--- src/rtl/jk_excitation_driver.sv ---
// Drives a bank of external JK flip-flops toward a target word for one clock,
// then checks the bank's Q and keeps a saturating count of failed updates.
module jk_excitation_driver #(
  parameter int unsigned WIDTH     = 4,
  parameter int unsigned ERR_CNT_W = 8
) (
  input  logic                 clk,
  input  logic                 rst_n,
  input  logic                 tgt_valid,
  output logic                 tgt_ready,
  input  logic [WIDTH-1:0]     tgt_data,
  input  logic [WIDTH-1:0]     q_in,
  output logic [WIDTH-1:0]     j_out,
  output logic [WIDTH-1:0]     k_out,
  output logic                 busy,
  output logic                 done,
  output logic                 mismatch,
  output logic [ERR_CNT_W-1:0] err_count,
  input  logic                 clr_err
);

  typedef enum logic [1:0] {StIdle, StDrive, StCheck} state_e;

  state_e           state_q;
  logic [WIDTH-1:0] tgt_q;
  logic             fail_now;

  assign fail_now  = (state_q == StCheck) && (q_in != tgt_q);
  // Gated with rst_n so the block never advertises ready while held in reset.
  assign tgt_ready = rst_n && (state_q == StIdle);
  assign busy      = (state_q != StIdle);

  always_ff @(posedge clk or negedge rst_n) begin
    if (!rst_n) begin
      state_q  <= StIdle;
      tgt_q    <= '0;
      j_out    <= '0;
      k_out    <= '0;
      done     <= 1'b0;
      mismatch <= 1'b0;
    end else begin
      done     <= 1'b0;
      mismatch <= 1'b0;
      j_out    <= '0;
      k_out    <= '0;
      unique case (state_q)
        StIdle: begin
          if (tgt_valid) begin
            tgt_q   <= tgt_data;
            // Set only bits rising, reset only bits falling; toggle never issued.
            j_out   <= tgt_data & ~q_in;
            k_out   <= ~tgt_data & q_in;
            state_q <= StDrive;
          end
        end
        StDrive: state_q <= StCheck;
        StCheck: begin
          done     <= 1'b1;
          mismatch <= fail_now;
          state_q  <= StIdle;
        end
        default: state_q <= StIdle;
      endcase
    end
  end

  // Clear takes priority but a simultaneous mismatch still counts once.
  always_ff @(posedge clk or negedge rst_n) begin
    if (!rst_n) begin
      err_count <= '0;
    end else if (clr_err) begin
      err_count <= ERR_CNT_W'(fail_now);
    end else if (fail_now && (err_count != '1)) begin
      err_count <= err_count + ERR_CNT_W'(1);
    end
  end

endmodule
--- config.mk ---
export PLATFORM = ihp-sg13g2
export DESIGN_NAME = jk_excitation_driver
export DESIGN_NICKNAME = d
export VERILOG_FILES = /design/src/rtl/jk_excitation_driver.sv
export SDC_FILE = /design/constraint.sdc
export NUM_CORES = 1
export LEC_CHECK = 0
export ABC_AREA = 0
export BUFFER_PORTS_ARGS = -buffer_cell sg13g2_buf_4
export CORE_AREA = 17 17 80 83
export DETAILED_ROUTE_END_ITERATION = 16
export DIE_AREA = 0 0 97 100
export PLACE_DENSITY = 0.78
export SYNTH_ARGS = -nofsm -noshare
export SYNTH_HDL_FRONTEND = slang
export SYNTH_SLANG_ARGS = --single-unit
export TNS_END_PERCENT = 30
--- constraint.sdc ---
create_clock -name clk -period 1.1 [get_ports clk]
set_input_delay 0.055 -clock clk [delete_from_list [all_inputs] [get_ports clk]]
set_output_delay 0.055 -clock clk [all_outputs]
set_load 0.005 [all_outputs]
=== Yosys cells after proc, flatten, opt, wreduce, memory -nomap -nowiden ===
Cells that the tools add are included.

* Flip-flop bits (word level): 24
* Output and inout bits: 20
* Input bits: 12

* Equality and inequality tests: 5
* Reduce and logical (&&, ||, !) cells: 7
* Bitwise gates (word level): 4
* Add/sub/neg operators: 1
* Mux-type cells: 10

{| class="wikitable"
|+ Operators with widths
! kind !! number
|-
| 2-to-1 mux 4 bit || 4
|-
| 2-to-1 mux 8 bit || 2
|-
| adder 8 x 1 -> 8 bit (second input constant) || 1
|-
| bitwise AND 4 bit || 2
|-
| != test 8 bit (second input constant) || 1
|-
| NOT 4 bit || 2
|-
| != test 4 bit || 1
|-
| case mux 2 bit (2 select lines) || 1
|-
| nonzero test 2 bit || 2
|-
| logical AND 1 bit || 3
|-
| == test 2 x 1 -> 1 bit (second input constant) || 1
|-
| == test 2 bit (second input constant) || 1
|-
| zero test 2 bit || 1
|-
| 2-to-1 mux 1 bit || 2
|-
| 2-to-1 mux 2 bit || 1
|-
| != test 2 bit (second input constant) || 1
|-
| AND reduction 2 bit || 1
|}

=== Depth between registers and ports, before layout ===
* Depth after elaboration: 5
* Gate-level depth with buffers: 5
* Mapped depth without buffers: 5

=== Least setup slack after synthesis ===
Ideal clock, no wire load.

* Path kind: register -> register
* From: register tgt_q[1]
* To: register err_count[3]
* Stages on the path, launching flop included: 5
* Arrival: 780 ps
* Setup slack: 202 ps
* Period minus slack after synthesis: 898 ps
* Path through: dfrbpq_1 xor2_1 nor4_2 nor4_1 mux2_1

* Word-level cells in the longest chain between the ends: 4

{| class="wikitable"
|+ RTL lines
! what !! RTL line !! text
|-
| start: declaration || 25 || <nowiki>logic [WIDTH-1:0] tgt_q;</nowiki>
|-
| start signal: assignment || 49 || <nowiki>tgt_q <= tgt_data;</nowiki>
|-
| != test 4 bit || 28 || <nowiki>assign fail_now = (state_q == StCheck) && (q_in != tgt_q);</nowiki>
|-
| logical AND 1 bit || 28 ||
|-
| logical AND 1 bit || 73 || <nowiki>end else if (fail_now && (err_count != '1)) begin</nowiki>
|-
| nonzero test 2 bit (no line) || -- ||
|-
| end signal: assignment || 72 || <nowiki>err_count <= ERR_CNT_W'(fail_now);</nowiki>
|-
| end signal: assignment || 74 || <nowiki>err_count <= err_count + ERR_CNT_W'(1);</nowiki>
|-
| end: declaration || 18 || <nowiki>output logic [ERR_CNT_W-1:0] err_count,</nowiki>
|}

Every way passes these cells.
A chain may end at the register's enable or synchronous reset.

=== Worst setup path after layout ===
* From: input q_in[2]
* To: register err_count[3]

* Word-level cells in the longest chain between the ends: 4

{| class="wikitable"
|+ RTL lines
! what !! RTL line !! text
|-
| start: declaration || 12 || <nowiki>input logic [WIDTH-1:0] q_in,</nowiki>
|-
| != test 4 bit || 28 ||
|-
| logical AND 1 bit || 28 ||
|-
| logical AND 1 bit || 73 ||
|-
| nonzero test 2 bit (no line) || -- ||
|}

Every way passes these cells.

==> impl_metrics.ini <==
[layout]
syn2layout_area_growth_pct = 33.7
fin_util_pct = 68.8
diodes = 0
drive_gt1_share_pct = 26.7
fillers = 177
ff_latch_area_mm2 = 0.00118
nets = 164
multi_input_area_um2 = 713

[place]
hpwl_um = 2650
gp_congestion = 0.478
portBuffers = 31

[clocking]
cts.path.max_buffers = 2
cts_buffers = 5
htreeDepth = 2
cts-root-buf = buf_2
clkTransAtPathRegs_ns = 0.07
clock_sink_count = 24
insertion_delay_ns = 0.20
cts_tree = built

[global_route]
gr-total-overflow = 0
grtUsageTotal_pct = 5.61
grt_pass1_wl_um = 5630
grt_pass1_vias = 884
antenna_found_initial = 0
grt_max_degree = 9

[synth]
netlist.area_leader.share_pct = 60.6
ys.flop_type = dfrbpq_1
synth_top_cell_by_area = dfrbpq_1
yosysSeqAreaShare_pct = 60.6
syn_area_mm2 = 0.00194
synth-simple-area-share_pct = 23.2
synth_cell_types = 20
ys_warn_count = 1
yosys-top-cells-area = dfrbpq_1, mux2_1, nor3_1, nor2_1, nor2b_1
yosysMostFrequentCell = dfrbpq_1
synth_mux_area_share_pct = 7.48
synth_comb_area_leader = simple AND/OR/NAND/NOR gates
yosys_register_bits = 24
synth_compound_area_share_pct = 2.52
syn_avg_cell_area_um2 = 19.4
synth-xor-area-share_pct = 2.99
syn_nets = 112
synth.top_cells.by_count = dfrbpq_1, nor2_1, inv_1, nor3_1
netlist_instances = 100

[sta]
final_max_slew_viol_count = 0
relSlewSlack_pct = 90.6
fmax_ghz = 0.952
drv_fanout = 0
hold_viol = 0
period_needed_ns = 1.05
fin_crit_sh_pct = 95.5
fin_skew_ns = 0.00361
hold_ws_ns = 0.0185
tightest_slew_ns = 0.235
setup_viol = 0

[die]
placementRows = 16
die_area_mm2 = 0.00970
die_h_um = 100
taps = 0
start_util_pct = 51.4
ios = 32
core-area_mm2 = 0.00377
die_w_um = 97

[critical_path]
crit_chain = dlygate4sd3_1 > buf_4 > xor2_1 > nor4_2 > buf_2 > nor4_2 > mux2_1
worst-path-max-fanout = 7
cp_num_buf_inv = 3
crit_family = buffers and inverters
required_ns = 1.19
worstPathArrival_ns = 1.14
critPathKind = input port to register
cpPeakStageDelay_ns = 0.35
critPathMostFrequentCell = nor4_2
crit_slowest_cell = dlygate4sd3_1
end_kind = register
cp-start-kind = input port
worst-r2r-setup-slack_ns = 0.07

[power]
finalPower_w = 0.00179
p_leak_nw = 92.5
vdd.ir_drop.worst_mv = 5.30
power.density_mw_per_mm2 = 689

[routing]
wl_per_cell_um = 23.2
metal4_length_um = 40
avgViaCountPerCell = 5.52
drc = 0
drt_pass1_iterations = 4
ant_nets = 0
wl_metal2_um = 2060
metal3_length_um = 1370
vias = 828
routed_wl_um = 3480
first_iter_violations = 46

[min_path]
hold_path_class = input port to register

[flow_run]
max_cap_viol_count = 0

[status]
status = finished clean
-- where the power goes --
part / switching, W / internal (W) / total, W
logic: 0.000100 / 0.000129 / 0.000229
clock network: 0.000170 / 0.0000910 / 0.000261
registers: 0.0000305 / 0.00127 / 0.00130
total: 0.000300 / 0.00149 / 0.00179
-- per-stage QoR --
stage | instances | area [um2] | setup TNS [ns] | worst slack (ns)
2_1_floorplan | 100 | 1940 | 0 | 0.202
3_3_place_gp | 139 | 2450 | 0 | 0.0921
3_5_place_dp | 139 | 2450 | 0 | 0.0763
4_1_cts | 148 | 2560 | 0 | 0.00860
5_1_grt | 150 | 2600 | -0.00940 | -0.00653
6_report | 150 | 2600 | 0 | 0.0497
-- cells by family after synthesis --
kind of cell              Yosys count
AOI/OAI and AO/OA                   5
xor gates and xnor gates            4
DFF                                24
buffers and inverters              11
and+or+nand+nor                    48
muxes                               8
-- cells in the final DEF, fill, tap and decap left out, drive strengths merged --
cell type	n
a21o	1
and2	1
and3	4
and4	1
buf	47
dfrbpq	24
dlygate4sd3	5
inv	9
mux2	8
nand2	5
nand2b	1
nand3	3
nand4	3
nor2	11
nor2b	8
nor3	9
nor4	2
o21ai	4
xor2	4
-- routing by layer --
layer	up-vias	share of wire (%)	track usage, %
Metal5	-	0.17	0
Metal4	2	1.1	0
Metal3	8	39	8.66
Metal2	362	59	14.7
Metal1	456	-	-
-- final timing paths --
kind | startpoint | to | cells past startpoint
min reg2reg | state_q[1]$_DFFE_PN0P_ | state_q[1]$_DFFE_PN0P_ | 1
max reg2reg | err_count[2]$_DFFE_PN0P_ | err_count[2]$_DFFE_PN0P_ | 4
min | q_in[3] | k_out[3]$_DFF_PN0_ | 3
min in group asynchronous | rst_n | k_out[1]$_DFF_PN0_ | 1
max | q_in[2] | err_count[3]$_DFFE_PN0P_ | 7
max in group asynchronous | rst_n | err_count[5]$_DFFE_PN0P_ | 2
-- layout make-up --
cell class              instances  share of cell area (%)
inverters                       9                    1.89
repair buffers                 47                    23.6
flip-flops and latches         24                    45.3
clock buffers                   5                    1.75
multi-input cells              65                    27.5
-- sequential cells by signal, summed over array words and instances (netlist names) --
signal	cells
err_count	8
j_out	4
k_out	4
tgt_q	4
state_q	2
done	1
mismatch	1
-- worst min-delay path: stages --
cell,delay (ns)
buf_4,0.06
inv_1,0.04
nor3_1,0.04
-- timing repair --
| item | in CTS | in global routing |
|---|---|---|
| endpoints found under the setup margin | 0 | 8 |
| resized for setup | 0 | 1 |
| endpoints found under the hold margin | 4 | 1 |
| setup buffers | 0 | 1 |
| hold buffers | 4 | 1 |
Note: power is estimated with default switching activity, not from simulation.
